==> config.mk <==
export PLATFORM = ihp-sg13g2
export DESIGN_NAME = fir_out_buffer
export DESIGN_NICKNAME = d
export VERILOG_FILES = /design/src/rtl/filter_pkg.sv /design/src/rtl/fir_buf_mem.sv /design/src/rtl/fir_out_buffer.sv
export SDC_FILE = /design/constraint.sdc
export NUM_CORES = 1
export LEC_CHECK = 0
export BUFFER_PORTS_ARGS = -buffer_cell sg13g2_buf_2
export CORE_ASPECT_RATIO = 0.9
export CORE_MARGIN = 24
export CORE_UTILIZATION = 60
export DETAILED_ROUTE_END_ITERATION = 10
export GPL_TIMING_DRIVEN = 1
export PLACE_DENSITY = 0.82
export SYNTH_ARGS = -nofsm -noshare
export SYNTH_HDL_FRONTEND = slang
export SYNTH_HIERARCHICAL = 1
export SYNTH_SLANG_ARGS = --single-unit
==> constraint.sdc <==
create_clock -name CLK -period 1.7 [get_ports CLK]
set_input_delay 0.17 -clock CLK [delete_from_list [all_inputs] [get_ports CLK]]
set_output_delay 0.17 -clock CLK [all_outputs]
set_load 0.01 [all_outputs]
==> src/rtl/filter_pkg.sv <==
// Shared constants and types for the FIR datapath.
package filter_pkg;

   localparam int SAMPLE_W   = 8;
   localparam int FILTER_NT  = 10;
   localparam int FIFO_DEPTH = 16;
   localparam int FIFO_AW    = $clog2(FIFO_DEPTH);

   typedef logic signed [SAMPLE_W-1:0] sample_t;

endpackage

==> src/rtl/fir_buf_mem.sv <==
// Sample storage for the output buffer: one synchronous write port, one asynchronous read port.
module fir_buf_mem #(
   parameter int NB    = 8,
   parameter int DEPTH = 16,
   parameter int AW    = 4
) (
   input  logic          clk_i,
   input  logic          wrEn_i,
   input  logic [AW-1:0] wrAddr_i,
   input  logic [NB-1:0] wrData_i,
   input  logic [AW-1:0] rdAddr_i,
   output logic [NB-1:0] rdData_o
);

   logic [NB-1:0] mem_q [DEPTH];

   always_ff @(posedge clk_i) begin
      if (wrEn_i) begin
         mem_q[wrAddr_i] <= wrData_i;
      end
   end

   assign rdData_o = mem_q[rdAddr_i];

endmodule

==> src/rtl/fir_out_buffer.sv <==
// First-word-fall-through FIFO that catches the filter output stream and re-issues it
// on a ready/valid port, counting accepted samples and flagging drops when full.
module fir_out_buffer
   import filter_pkg::*;
#(
   parameter int NB    = SAMPLE_W,
   parameter int DEPTH = FIFO_DEPTH,
   parameter int AW    = FIFO_AW,
   parameter int CW    = 16
) (
   input  logic          CLK,
   input  logic          RST,
   input  logic          VIN,
   input  logic [NB-1:0] DIN,
   output logic          VOUT,
   output logic [NB-1:0] DOUT,
   input  logic          RDY,
   output logic [AW:0]   CNT,
   output logic          OVF,
   input  logic          CLR_OVF,
   output logic [CW-1:0] NSAMP
);

   localparam logic [AW:0]   FullCnt  = (AW+1)'(DEPTH);
   localparam logic [CW-1:0] NsampMax = '1;

   logic [AW-1:0] headPtr_q, headPtr_d;
   logic [AW-1:0] tailPtr_q, tailPtr_d;
   logic [AW:0]   cnt_q, cnt_d;
   logic          ovf_q, ovf_d;
   logic [CW-1:0] nsamp_q, nsamp_d;
   logic [NB-1:0] lastDout_q, lastDout_d;
   logic [NB-1:0] memRdata;
   logic          rd, wr, drop, full, notEmpty;

   assign notEmpty = (cnt_q != '0);
   assign full     = (cnt_q == FullCnt);
   assign rd       = notEmpty & RDY;
   assign wr       = VIN & (~full | rd);
   assign drop     = VIN & full & ~rd;

   fir_buf_mem #(
      .NB    (NB),
      .DEPTH (DEPTH),
      .AW    (AW)
   ) u_mem (
      .clk_i    (CLK),
      .wrEn_i   (wr),
      .wrAddr_i (tailPtr_q),
      .wrData_i (DIN),
      .rdAddr_i (headPtr_q),
      .rdData_o (memRdata)
   );

   // Overflow set takes priority over a same-edge clear so a drop is never lost.
   always_comb begin
      headPtr_d  = headPtr_q;
      tailPtr_d  = tailPtr_q;
      cnt_d      = cnt_q + (AW+1)'(wr) - (AW+1)'(rd);
      ovf_d      = ovf_q;
      nsamp_d    = nsamp_q;
      lastDout_d = lastDout_q;
      if (rd) begin
         headPtr_d  = headPtr_q + AW'(1);
         lastDout_d = memRdata;
      end
      if (wr) begin
         tailPtr_d = tailPtr_q + AW'(1);
         if (nsamp_q != NsampMax) begin
            nsamp_d = nsamp_q + CW'(1);
         end
      end
      if (drop) begin
         ovf_d = 1'b1;
      end else if (CLR_OVF) begin
         ovf_d = 1'b0;
      end
   end

   always_ff @(posedge CLK or posedge RST) begin
      if (RST) begin
         headPtr_q  <= '0;
         tailPtr_q  <= '0;
         cnt_q      <= '0;
         ovf_q      <= 1'b0;
         nsamp_q    <= '0;
         lastDout_q <= '0;
      end else begin
         headPtr_q  <= headPtr_d;
         tailPtr_q  <= tailPtr_d;
         cnt_q      <= cnt_d;
         ovf_q      <= ovf_d;
         nsamp_q    <= nsamp_d;
         lastDout_q <= lastDout_d;
      end
   end

   // While empty, DOUT keeps showing the most recently consumed sample.
   assign VOUT  = notEmpty;
   assign DOUT  = notEmpty ? memRdata : lastDout_q;
   assign CNT   = cnt_q;
   assign OVF   = ovf_q;
   assign NSAMP = nsamp_q;

endmodule

# Word-level counts from Yosys, hierarchy flattened
# Memories as Yosys holds them, arrays and structs flattened.
# Cells that the tools add are included.
op_classes:
  add_sub_neg: 5
  n_eq_ne: 2
  muxes: 5
  bitwise: 7
  reduce_logical: 3
ops:
  columns: ["operator", "count"]
  rows:
  - ["$add A16 B1 Y16 const B", 1]
  - ["$ne A16 B16 Y1 const B", 1]
  - ["$add A4 B1 Y4 const B", 2]
  - ["$mux W8", 1]
  - ["$add A5 B1 Y5", 1]
  - ["$eq A5 B5 Y1 const B", 1]
  - ["$reduce_bool A5 Y1", 1]
  - ["$sub A5 B1 Y5", 1]
  - ["$and A1 B1 Y1", 4]
  - ["$mux W1", 4]
  - ["$not A1 Y1", 2]
  - ["$reduce_and A2 Y1", 1]
  - ["$reduce_bool A2 Y1", 1]
  - ["$or A1 B1 Y1", 1]
totals:
  reg_bits: 38
  ram_bits: 128
  inputBits: 13
  out_inout_bits: 31
  word_cells: 29
  n_memories: 1
mem_list:
  columns: ["memory", "depth", "word_bits", "rd", "rd_ports_with_merged_regs", "wr", "line", "text"]
  rows:
  - ["u_mem.mem_q", 16, 8, 1, 0, 1, "fir_buf_mem.sv:15", "logic [NB-1:0] mem_q [DEPTH];"]

# Logic depth before layout (Yosys ltp)
# Gate-level depths: netlist (run 1).
depth:
  word_depth: 6
  ltp_mapped: 7
  ltp_nobuf: 6

# Cells and area by module
# The synthesis (run 1) kept the hierarchy.
modules_own_cells:
  columns: ["module", "instances", "cells_per_inst", "area_per_inst_um2", "seq_area_each_um2"]
  rows:
  - ["fir_buf_mem", 1, 386, 10922.1, 6270.6]
  - ["fir_out_buffer", 1, 168, 3314.9, 1861.6]

# Worst setup path before layout (run 1)
# Ideal clock, no wire load.
synth_timing:
  kind: "register -> register"
  from: "reg cnt_q[1] (netlist: CNT[1])"
  to: "mem u_mem.mem_q[10][0]"
  arrival_time_ns: 1.172
  slack_ns: 0.405
  stages_incl_launch_ff: 8
  path_cell_list: "dfrbpq_1 > nor4_2 > a21o_1 > inv_1 > nand3b_1 > nor2_1 > buf_8 > mux2_2"
synth_between:
  elab_chain_cells: 6
synth_rtl:
  columns: ["element", "line", "text"]
  rows:
  - ["from (decl)", "fir_out_buffer.sv:29", "logic [AW:0] cnt_q, cnt_d;"]
  - ["from (signal assigned)", "fir_out_buffer.sv:91", "cnt_q <= cnt_d;"]
  - ["$reduce_bool A5 Y1 or $eq A5 B5 Y1 (tied branches)", "fir_out_buffer.sv:36, fir_out_buffer.sv:37", null]
  - ["$and A1 B1 Y1 or $not A1 Y1 (tied branches)", "fir_out_buffer.sv:38, fir_out_buffer.sv:39", null]
  - ["$or A1 B1 Y1 *", "fir_out_buffer.sv:39", "assign wr = VIN & (~full | rd);"]
  - ["$and A1 B1 Y1 *", "fir_out_buffer.sv:39", null]
  - ["named net wr", "fir_out_buffer.sv:34", "logic rd, wr, drop, full, notEmpty;"]
  - ["$mux W1 *", "fir_buf_mem.sv:18", "if (wrEn_i) begin"]
  - ["$mux W1 (not written as such) *", "fir_buf_mem.sv:19", "mem_q[wrAddr_i] <= wrData_i;"]
  - ["to (decl)", "fir_buf_mem.sv:15", null]
# Mark *: on every way through the listed nets, which the timed path passes. The rest lies on a longest branch.

# Worst setup path after layout (run 1)
layout_timing:
  from: "reg headPtr_q[0]"
  to: "out DOUT[6]"
layout_between:
  elab_chain_cells: 2
layout_rtl:
  columns: ["element", "line", "text"]
  rows:
  - ["from (decl)", "fir_out_buffer.sv:27", "logic [AW-1:0] headPtr_q, headPtr_d;"]
  - ["from (signal assigned)", "fir_out_buffer.sv:89", "headPtr_q <= headPtr_d;"]
  - ["$mem_v2 Z16 W8", null, null]
  - ["named net memRdata[6]", "fir_out_buffer.sv:33", "logic [NB-1:0] memRdata;"]
  - ["$mux W8", "fir_out_buffer.sv:100", "assign DOUT = notEmpty ? memRdata : lastDout_q;"]
  - ["to (decl)", "fir_out_buffer.sv:16", "output logic [NB-1:0] DOUT,"]
# The timed path passes the listed nets, and every way through them passes these cells.

==> results of run 1 <==
## where the power goes
| group | internal (mW) | switching (mW) |
|---|---|---|
| combinational | 2.77 | 1.80 |
| sequential | 7.74 | 0.836 |
| clock | 2.80 | 1.29 |
## final timing paths
| check | start | to | slack (ns) | cells past startpoint |
|---|---|---|---|---|
| max in group asynchronous | RST | headPtr_q[3]$_DFFE_PP0P_ | 1.08 | 4 |
| setup / recovery | headPtr_q[0]$_DFFE_PP0P_ | DOUT[6] | -0.002 | 6 |
| hold / removal | DIN[4] | u_mem/mem_q[10][4]$_DFFE_PP_ | 0.02 | 2 |
| hold reg to reg | NSAMP[10]$_DFFE_PP0P_ | NSAMP[10]$_DFFE_PP0P_ | 0.30 | 1 |
| setup reg to reg | CNT[0]$_DFF_PP0_ | u_mem/mem_q[3][2]$_DFFE_PP_ | 0.17 | 7 |
| min in group asynchronous | RST | lastDout_q[6]$_DFFE_PP0P_ | 0.17 | 2 |
## Yosys cell counts, types with 9 or more instances
cell / instances / area share
nand2_1: 16 / 0.0082
mux4_1: 32 / 0.086
inv_1: 13 / 0.0050
nand4_1: 11 / 0.0084
dfrbpq_1: 166 / 0.57
buf_1: 20 / 0.010
xnor2_1: 14 / 0.014
a21oi_1: 15 / 0.0096
mux2_1: 139 / 0.18
buf_2: 9 / 0.0057
and2_1: 9 / 0.0057
a22oi_1: 16 / 0.012
buf_8: 12 / 0.020
nor2_1: 16 / 0.0082
## worst max-delay path: stages, from the launching register on
cell and delay (ns):
dfrbpq_2 0.28, buf_2 0.21, mux4_1 0.17, a22oi_1 0.17, nand2_2 0.12, mux2_1 0.13, buf_2 0.09
## registers in the layout (all words and copies together) (netlist names)
register	flops
CNT	5
NSAMP	16
OVF	1
headPtr_q	4
lastDout_q	8
tailPtr_q	4
u_mem/mem_q	128
## cell type report
type	instances	area share
Sequential cell	166	0.468
Tie cell	128	0.0534
Multi-Input combinational cell	325	0.313
Timing Repair Buffer	124	0.0734
Inverter	13	0.00407
Clock buffer	49	0.0865
Clock inverter	6	0.00188
## cell families (layout without fill, tap and decap cells)
family,after synthesis,in the layout,synth area share
other cells,1,128,0.000510
mux,179,179,0.274
xor+xnor,19,19,0.0194
simple gates,88,88,0.0584
buf+inv,62,192,0.0489
flops,166,166,0.571
compound gates,39,39,0.0276
## metrics by stage
| step | instance area, sq um | util |
|---|---|---|
| global route | 17400 | 0.746 |
| CTS | 17300 | 0.743 |
| global placement | 15500 | 0.665 |
| floorplan | 15200 | - |
| detailed placement | 15500 | 0.665 |
| finish | 17400 | 0.746 |
## metal layers
metal,vias to the layer above,share of wire,GRT usage
Metal1,2561,-,-
Metal2,2376,0.53,0.224
Metal3,130,0.43,0.129
Metal4,6,0.042,0.00121
Metal5,-,0.0018,0
## what timing repair did
item	in CTS	in global routing
pin swaps	4	2
gates resized for setup	19	5
hold endpoints to repair	4	0
hold buffers	5	0
setup buffers	10	6
setup endpoints to repair	8	9
==> impl_results.md, run 1 <==
* #FFs+latches synth at 166
* CTS sink count at 166
* Drt total wl at 25.7 mm
* Die height at 194 um
* Final Skew at 0.0130 ns
* Via density at 6.26
* RSZ-0062 raised after global routing: true
* Metal3 routed WL at 10.9 mm
* VDD IR max at 0.00790 V
* Min Hold Slack at 0.0216 ns
* Die width at 210 um
* Clk buf depth at 3
* Row count at 38
* Netlist cell types at 32
* Min-Delay Path Class: in2reg
* Hold Fails Final Rpt at 0
* Starting Density at 0.611
* # diodes at 0
* Global route total overflow at 0
* Setup TNS at -0.00204 ns
* Fillcell total at 867
* Largest net degree at the start of global routing at 17
* Metal2 Routed Length at 13.6 mm
* Placed Cells at 735
* Pins over their fanout limit at 1
* Failing checks: max-fanout violations, negative setup slack
* Fin nets at 820
* Gpl congestion at 0.538
* DRT iter0 DRCs at 260
* Slew headroom at 0.855
* Place WS at 0.150 ns
* Final Cycle Share at 1.00
* Area used by multi-input combinational logic at 5450 sq um
* CTS tree: built
* Commonest non-fill, non-tap cell in the layout: dfrbpq_1
* Vias in the first global route at 5,310
* Routed wl Metal4 at 1.08 mm
* Synth Instances at 554
* Initial antenna violation count at 0
* Cell Pwr Density at 991 nW/um^2
* Avg WL per Cell at 31.6 um
* TritonCTS buffer count at 49
* Slew @ Worst Pin at 0.363 ns
* Status: finished with violations
* Power Total at 17.2 mW
* Max_cap viols at 0
* Most frequent cells in the layout: dfrbpq_1 (164), mux2_1 (139), tiehi (128)
* Htree depth at 5
* Clk root buf: buf_8
* Syn-to-layout area delta at 22.2%
* WS Path Type: reg2out
* First-pass GRT wire length at 39.6 mm
* Main synth FF type: dfrbpq_1
* Final Max Tran Viols at 0
* PortBufs at 43
* Synthesized area per cell at 25.7 sq um
* Synth Cell Area at 14,200 sq um
* Remaining DRCs at 0
* Proportion of layout cells with a drive suffix above 1 at 0.180
* Register area at 8140 sq um
* First-pass DRT Iterations at 4
* Die area at 40,800 sq um
* Critical Path RT at 1.53 ns
* Fin crit period at 1.70 ns
* Dpl hpwl at 17.9 mm
* Data arrival time of the worst path at 1.53 ns
* Worst skew pair latency at 0.37 ns
* Syn. warnings at 4
* Final Worst Setup Slack at -0.00196 ns
* Max FO, Critical Path at 8
* Tapcell count at 0
* Antenna-violating nets left at 0
* Gr usage total at 0.0854
* Worst-path clk slew at 0.03 ns
* Startpoint Class: flip-flop
* Setup-failing EPs final at 2
* Count of non-filler cells in the finished layout at 811
* Maximum clock rate at 588 MHz
* Post-synthesis sequential area ratio at 0.571
* CORE AREA at 23,300 sq um
* Crit path capture type: primary output
* Leak at 523 nW
* Ports at 44
* DR vias at 5,073
Power figures use the tool's default switching activity.
==> run 2, diff against run 1 <==
--- a/config.mk
+++ b/config.mk
@@ -8,10 +8,11 @@
 export BUFFER_PORTS_ARGS = -buffer_cell sg13g2_buf_2
 export CORE_ASPECT_RATIO = 0.9
 export CORE_MARGIN = 24
-export CORE_UTILIZATION = 60
+export CORE_UTILIZATION = 61
+export CTS_BUF_LIST = sg13g2_buf_4 sg13g2_buf_8
 export DETAILED_ROUTE_END_ITERATION = 10
 export GPL_TIMING_DRIVEN = 1
-export PLACE_DENSITY = 0.82
+export PLACE_DENSITY = 0.83
 export SYNTH_ARGS = -nofsm -noshare
 export SYNTH_HDL_FRONTEND = slang
 export SYNTH_HIERARCHICAL = 1
==> run 2 against run 1 <==
Effect of this change:
- the run ends with max-fanout violations unresolved
- worst setup slack better by 0.063 ns
- sequential cell count stayed put
- clock skew shrank 0.0054 ns
- critical path depth up 1
- count of clock-buffer cells in the layout is the same
- cell count is 2.3% lower
- combinational power decreased by 4%
- total power fell by 6.1%
- worst hold slack worse by 0.0046 ns
- highest routed layer is now Metal4
==> impl_results.md, run 2 (synthesis results as in run 1) <==
* Status: finished with violations
* Failing checks: max-fanout violations
* Setup TNS at 0 ns (+0.00204 ns)
* Min-Delay Path Class: in2reg
* Remaining DRCs at 0 (unchanged)
* Hold Fails Final Rpt at 0 (unchanged)
* Final Skew at 0.00758 ns (-0.00542 ns)
* Fin crit period at 1.64 ns (-0.0631 ns)
* Final Cycle Share at 0.964 (-0.0371)
* Initial antenna violation count at 0 (unchanged)
* Clk buf depth at 3 (unchanged)
* CTS sink count at 166 (unchanged)
* Clk root buf: buf_8
* Hold Crit Depth at 2 (unchanged)
* Avg WL per Cell at 31.2 um (-1.2%)
* Maximum clock rate at 610 MHz (+3.9%)
* Syn-to-layout area delta at 17.8%
* Worst skew pair latency at 0.30 ns (-0.07 ns)
* PortBufs at 43 (unchanged)
* Startpoint Class: flip-flop
* Crit path capture type: primary output
* Metal3 routed WL at 10.7 mm (-2.4%)
* Die width at 209 um (-0.63%)
* First-pass GRT wire length at 38.4 mm (-3.0%)
* Reg2reg end: u_mem/mem_q[13][1]$_DFFE_PP_
* DRT iter0 DRCs at 312 (+20%)
* Global route total overflow at 0 (unchanged)
* R2r setup slk at 0.17 ns (about the same)
* Antenna-violating nets left at 0 (unchanged)
* Post-route design area at 16,800 sq um (-3.6%)
* Most frequent cells in the layout: dfrbpq_1 (164), mux2_1 (139), tiehi (128)
* Setup-failing EPs final at 0 (-2)
* CORE AREA at 22,500 sq um (-3.5%)
* # diodes at 0 (unchanged)
* Pins over their fanout limit at 1 (unchanged)
* Reg-to-Reg Start: CNT[4]$_DFF_PP0_
* First-pass DRT Iterations at 4 (unchanged)
* Gpl congestion at 0.502 (-6.7%)
* Max reg flops at 128 (unchanged)
* CP peak stage delay at 0.26 ns (-0.02 ns)
* Die height at 193 um (-0.62%)
* DR vias at 4,959 (-2.2%)
* Via density at 6.26 (about the same)
* Tapcell count at 0 (unchanged)
* Data arrival time of the worst path at 1.47 ns (-0.06 ns)
* Drt total wl at 24.7 mm (-3.5%)
* Row count at 37 (-2.6%)
* Final Max Tran Viols at 0 (unchanged)
* Proportion of layout cells with a drive suffix above 1 at 0.181 (+0.000531)
* Starting Density at 0.633 (+0.0221)
* Final Util at 0.746 (-0.000796)
* Htree depth at 5 (unchanged)
* Worst Hold End: OVF$_DFFE_PP0P_
* Routed wl Metal4 at 634 um (-42%)
* Area after DPL at 15,400 sq um (-0.54%)
* Worst-path clk slew at 0.03 ns (about the same)
* Commonest non-fill, non-tap cell in the layout: dfrbpq_1
* Leak at 487 nW (-7.0%)
* Die area at 40,300 sq um (-1.3%)
* CTS tree: built
* Slew @ Worst Pin at 0.359 ns (-0.00398 ns)
* Dpl hpwl at 17.5 mm (-2.0%)
* Vias in the first global route at 5,289 (-0.40%)
* Cells along the critical path: buf_8 > buf_1 > mux4_1 > a22oi_1 > nand2_1 > mux2_1 > buf_2
* Largest register by flop count: u_mem/mem_q
* Critical hold path startpoint: CLR_OVF
* Power Total at 16.2 mW (-6.1%)
* Ports at 44 (unchanged)
* Max FO, Critical Path at 8 (unchanged)
* Critical Path RT at 1.53 ns (about the same)
* Metal2 Routed Length at 13.5 mm (-1.1%)
* TritonCTS buffer count at 49 (unchanged)
* Largest net degree at the start of global routing at 17 (unchanged)
* VDD IR max at 0.0123 V (+56%)
* WS Path Type: reg2out
* Max_cap viols at 0 (unchanged)
* Fin nets at 801 (-2.3%)
* Cells on worst reg2reg path at 7 (unchanged)
* Slew headroom at 0.857 (+0.00159)
* Gr usage total at 0.0819 (-0.00347)
* Slowest CP cell: dfrbpq_2
* Cell Pwr Density at 965 nW/um^2 (-2.6%)
==> run 2: how the worst max path moves through the flow <==
stage,start,to,depth (start not counted)
after CTS,CNT[1]$_DFF_PP0_,DOUT[5],5
after global placement,headPtr_q[2]$_DFFE_PP0P_,DOUT[2],7
after detailed placement,headPtr_q[0]$_DFFE_PP0P_,DOUT[1],6
final,headPtr_q[0]$_DFFE_PP0P_,DOUT[4],7
after global routing,headPtr_q[0]$_DFFE_PP0P_,DOUT[3],6
after floorplan,CNT[1]$_DFF_PP0_,u_mem/mem_q[10][0]$_DFFE_PP_,7
==> run 2: area by class of cell <==
| class | count | area, sq um |
|---|---|---|
| inverters | 13 | 70.8 |
| flip-flops and latches | 166 | 8140 |
| repair buffers | 105 | 1030 |
| tie cells | 128 | 929 |
| clock inverters | 6 | 32.7 |
| multi-input cells | 325 | 5420 |
| fillers | 871 | 5720 |
| clock buffers | 49 | 1160 |
==> run 2: power by group <==
| part | switching, mW | total [mW] | internal (mW) |
|---|---|---|---|
| Sequential | 0.780 | 8.52 | 7.74 |
| Clock | 1.17 | 3.28 | 2.12 |
| Combinational | 1.74 | 4.38 | 2.64 |
| Total | 3.69 | 16.2 | 12.5 |
==> run 2: worst max-delay path: cells and delay by family, from the launching register on <==
kind / cells / cell delay, ns
AO/OA/AOI/OAI: 1 / 0.09
buffers and inverters: 3 / 0.42
multiplexers: 2 / 0.32
AND/OR/NAND/NOR: 1 / 0.09
flip-flops: 1 / 0.26
==> run 2: metal layers <==
| metal | GRT usage | vias up | share of wire |
|---|---|---|---|
| Metal3 | 0.129 | 116 | 0.43 |
| Metal5 | 0 | - | 0 |
| Metal1 | - | 2523 | - |
| Metal4 | 0.000662 | 0 | 0.026 |
| Metal2 | 0.207 | 2320 | 0.54 |
==> run 2: timing repair <==
action	4_1_cts	5_1_grt
setup endpoints to repair	8	7
hold buffers	0	0
gates resized for setup	15	9
setup buffers	0	2
pin swaps	0	1
==> run 2: stage by stage <==
step / cells / hold WS [ns] / setup WS (ns)
detailed placement: 735 / 0.287 / 0.218
CTS: 790 / 0.00232 / 0.0180
global placement: 735 / 0.280 / 0.250
floorplan: 681 / 0.251 / 0.405
finish: 792 / 0.0170 / 0.0612
global route: 792 / -0.0000126 / -0.00479
==> run 3, diff against run 2 <==
--- a/config.mk
+++ b/config.mk
@@ -13,7 +13,7 @@
 export DETAILED_ROUTE_END_ITERATION = 10
 export GPL_TIMING_DRIVEN = 1
 export PLACE_DENSITY = 0.83
+export SETUP_SLACK_MARGIN = 0.1
 export SYNTH_ARGS = -nofsm -noshare
 export SYNTH_HDL_FRONTEND = slang
-export SYNTH_HIERARCHICAL = 1
 export SYNTH_SLANG_ARGS = --single-unit
==> run 3 against run 2 <==
Effect of this change:
- the flow still finishes with violations (max-fanout violations)
- design area is 0.94% higher
- maximum frequency is 3.5% higher
- die area is 0.70% higher
- worst setup slack better by 0.056 ns
- count of clock-buffer cells in the layout stayed put
- critical path depth is 1 higher
- combinational power hardly changed
- sequential cell count stayed put
- clock skew is 0.00070 ns higher
- global-route usage is 0.068 points higher
- highest routed layer is now Metal5
==> impl_results.md, run 3 <==
* # diodes at 0 (unchanged)
* Dpl hpwl at 17.6 mm (+0.25%)
* Tapcell count at 0 (unchanged)
* CTS sink count at 166 (unchanged)
* Critical Path RT at 1.53 ns (about the same)
* CTS tree: built
* Global route total overflow at 0 (unchanged)
* TritonCTS buffer count at 49 (unchanged)
* Hold buffers post-CTS at 0 (unchanged)
* Fin nets at 814 (+1.6%)
* Synth Cell Area at 14,400 sq um (+0.92%)
* Avg WL per Cell at 30.7 um (-1.8%)
* Final Skew at 0.00829 ns (+0.000705 ns)
* Uppermost layer routed: Metal5
* Max_cap viols at 0 (unchanged)
* Max reg flops at 128 (unchanged)
* Status: finished with violations
* R2r setup slk at 0.26 ns (+0.09 ns)
* Slew headroom at 0.801 (-0.0556)
* Leak at 490 nW (+0.68%)
* Pins over their fanout limit at 1 (unchanged)
* Vias in the first global route at 5,193 (-1.8%)
* Synthesized area per cell at 25.4 sq um (-1.2%)
* Synth Instances at 566 (+2.2%)
* Main synth FF type: dfrbpq_1
* Via density at 6.10 (-2.5%)
* Hold Fails Final Rpt at 0 (unchanged)
* Data arrival time of the worst path at 1.41 ns (-0.06 ns)
* Worst Setup EP: DOUT[7]
* Final Worst Setup Slack at 0.117 ns (+0.0562 ns)
* Most numerous cell in the Yosys netlist: dfrbpq_1
* Gr usage total at 0.0826 (+0.000681)
* DR vias at 4,913 (-0.93%)
* Worst skew pair latency at 0.31 ns (about the same)
* Largest net degree at the start of global routing at 17 (unchanged)
* Ports at 44 (unchanged)
* Reg-to-Reg Start: CNT[0]$_DFF_PP0_
* Clk buf depth at 3 (unchanged)
* DRT iter0 DRCs at 174 (-44%)
* Final Max Tran Viols at 0 (unchanged)
* Maximum clock rate at 632 MHz (+3.5%)
* Cells along the critical path: buf_8 > buf_4 > mux4_1 > nor2_1 > nor4_2 > nor2b_2 > a21oi_1 > buf_2
* Top cells by count, synth: dfrbpq_1 (166), mux2_1 (147), mux4_1 (34)
* Metal2 Routed Length at 13.2 mm (-1.6%)
* Commonest non-fill, non-tap cell in the layout: dfrbpq_1
* Cells on worst reg2reg path at 5 (-2)
* Netlist cell types at 35 (+9.4%)
* Routed wl Metal4 at 416 um (-34%)
* Worst-path clk slew at 0.03 ns (about the same)
* Htree depth at 5 (unchanged)
* CP peak stage delay at 0.23 ns (-0.03 ns)
* Reg2reg end: u_mem.mem_q[1][6]$_DFFE_PP_
* Cell Pwr Density at 952 nW/um^2 (-1.4%)
* Crit path capture type: primary output
* VDD IR max at 0.0119 V (-2.9%)
* PortBufs at 43 (unchanged)
* Slowest CP cell: dfrbpq_2
* Max FO, Critical Path at 5 (-3)
* RSZ-0062 raised after global routing: true
* WS Path Type: reg2out
* Startpoint Class: flip-flop
* #FFs+latches synth at 166 (unchanged)
* Die height at 194 um (+0.34%)
* Die area at 40,600 sq um (+0.70%)
* Yosys top cell by area: dfrbpq_1
* Setup TNS at 0 ns (unchanged)
* Syn-to-layout area delta at 17.8% (about the same)
* Slew @ Worst Pin at 0.498 ns (+0.139 ns)
* Largest register by flop count: u_mem.mem_q
* Power Total at 16.1 mW (-0.45%)
* Post-synthesis sequential area ratio at 0.566 (-0.00522)
* Metal3 routed WL at 11.0 mm (+2.8%)
* Row count at 37 (unchanged)
* Failing checks: max-fanout violations
* Min Hold Slack at 0.0786 ns (+0.0616 ns)
* Antenna-violating nets left at 0 (unchanged)
* Proportion of layout cells with a drive suffix above 1 at 0.179 (-0.00167)
* Min-Delay Path Class: in2reg
* Setup-failing EPs final at 0 (unchanged)
* Syn. warnings at 1 (-3)
* Place WS at 0.211 ns (-0.00684 ns)
* Fin crit period at 1.58 ns (-0.0562 ns)
* First-pass DRT Iterations at 5 (+1)
* Drt total wl at 24.7 mm (-0.15%)
* Remaining DRCs at 0 (unchanged)
* Crit. Startpoint: headPtr_q[1]$_DFFE_PP0P_
* Synth top area share at 0.566 (-0.00522)
* Most frequent cells in the layout: dfrbpq_1 (158), mux2_1 (147), tiehi (128)
* Die width at 210 um (+0.35%)
* Gpl congestion at 0.518 (+3.3%)
* First-pass GRT wire length at 37.9 mm (-1.1%)
* Final Cycle Share at 0.931 (-0.0330)
* Clk root buf: buf_8
* Initial antenna violation count at 0 (unchanged)
* Synth area leaders: dfrbpq_1 (57%), mux2_1 (19%), mux4_1 (9.0%), buf_8 (2.0%), nand2_1 (1.5%)
* CORE AREA at 22,600 sq um (+0.60%)
* Starting Density at 0.635 (+0.00202)
==> run 3: cell types whose count changed in the layout (fill, tap and decap cells not counted), moves of 7 or more <==
cell     before  now
nand2_1      12   29
mux2_2        8    0
buf_2        66   57
mux2_1      139  147
a22oi_1      16    1
o21ai_1       5   12
buf_1        31   43
==> run 3: timing repair <==
item,in CTS,in global routing
hold endpoints to repair,0,0
pin swaps,1,2
setup buffers,3,7
gates resized for setup,11,18
setup endpoints to repair,9,24
==> run 3: cell type report <==
| cell class | instances | area [sq um] |
|---|---|---|
| flip-flops and latches | 166 | 8150 |
| fillers | 859 | 5700 |
| multi-input cells | 334 | 5500 |
| clock buffers | 49 | 1160 |
| repair buffers | 112 | 1100 |
| tie cells | 128 | 929 |
| inverters | 10 | 61.7 |
| clock inverters | 6 | 32.7 |
==> run 3: worst max-delay path: cells and delay by family, from the launching register on <==
kind                   cells  cell delay [ns]
buffers and inverters      3             0.30
AND/OR/NAND/NOR            3             0.27
flip-flops                 1             0.23
multiplexers               1             0.21
AO/OA/AOI/OAI              1             0.10
==> run 3: kinds of logic (layout without fill, tap and decap cells) <==
| logic type | after synthesis | count (layout) | synth area share |
|---|---|---|---|
| compound gates | 27 | 27 | 0.0177 |
| xor+xnor | 19 | 19 | 0.0192 |
| mux | 181 | 181 | 0.276 |
| simple gates | 107 | 107 | 0.0693 |
| other cells | 1 | 128 | 0.000505 |
| flops | 166 | 166 | 0.566 |
| buf+inv | 65 | 177 | 0.0515 |
==> run 3: where the power goes <==
group | internal (mW) | switching, mW
Combinational | 2.71 | 1.65
Sequential | 7.73 | 0.765
Clock | 2.12 | 1.15
==> run 3: worst min-delay path by stage <==
| stage | to | depth (start not counted) | start |
|---|---|---|---|
| after CTS | u_mem.mem_q[0][6]$_DFFE_PP_ | 2 | DIN[6] |
| final | u_mem.mem_q[0][6]$_DFFE_PP_ | 2 | DIN[6] |
| after global routing | u_mem.mem_q[0][6]$_DFFE_PP_ | 2 | DIN[6] |
| after detailed placement | lastDout_q[6]$_DFFE_PP0P_ | 2 | lastDout_q[6]$_DFFE_PP0P_ |
| after global placement | lastDout_q[6]$_DFFE_PP0P_ | 2 | lastDout_q[6]$_DFFE_PP0P_ |
| after floorplan | lastDout_q[4]$_DFFE_PP0P_ | 2 | lastDout_q[4]$_DFFE_PP0P_ |
==> run 3: routing by layer <==
metal | GRT usage | up-vias
Metal4 | 0.00110 | 8
Metal1 | - | 2536
Metal2 | 0.203 | 2274
Metal3 | 0.135 | 95
Metal5 | 0 | -
==> run 3: metrics by stage <==
stage | area [sq um] | util | std cells
after CTS | 16800 | 0.741 | 798
after floorplan | 15300 | - | 693
after global placement | 15500 | 0.685 | 740
after detailed placement | 15500 | 0.685 | 740
after global routing | 16900 | 0.748 | 805
final | 16900 | 0.748 | 805
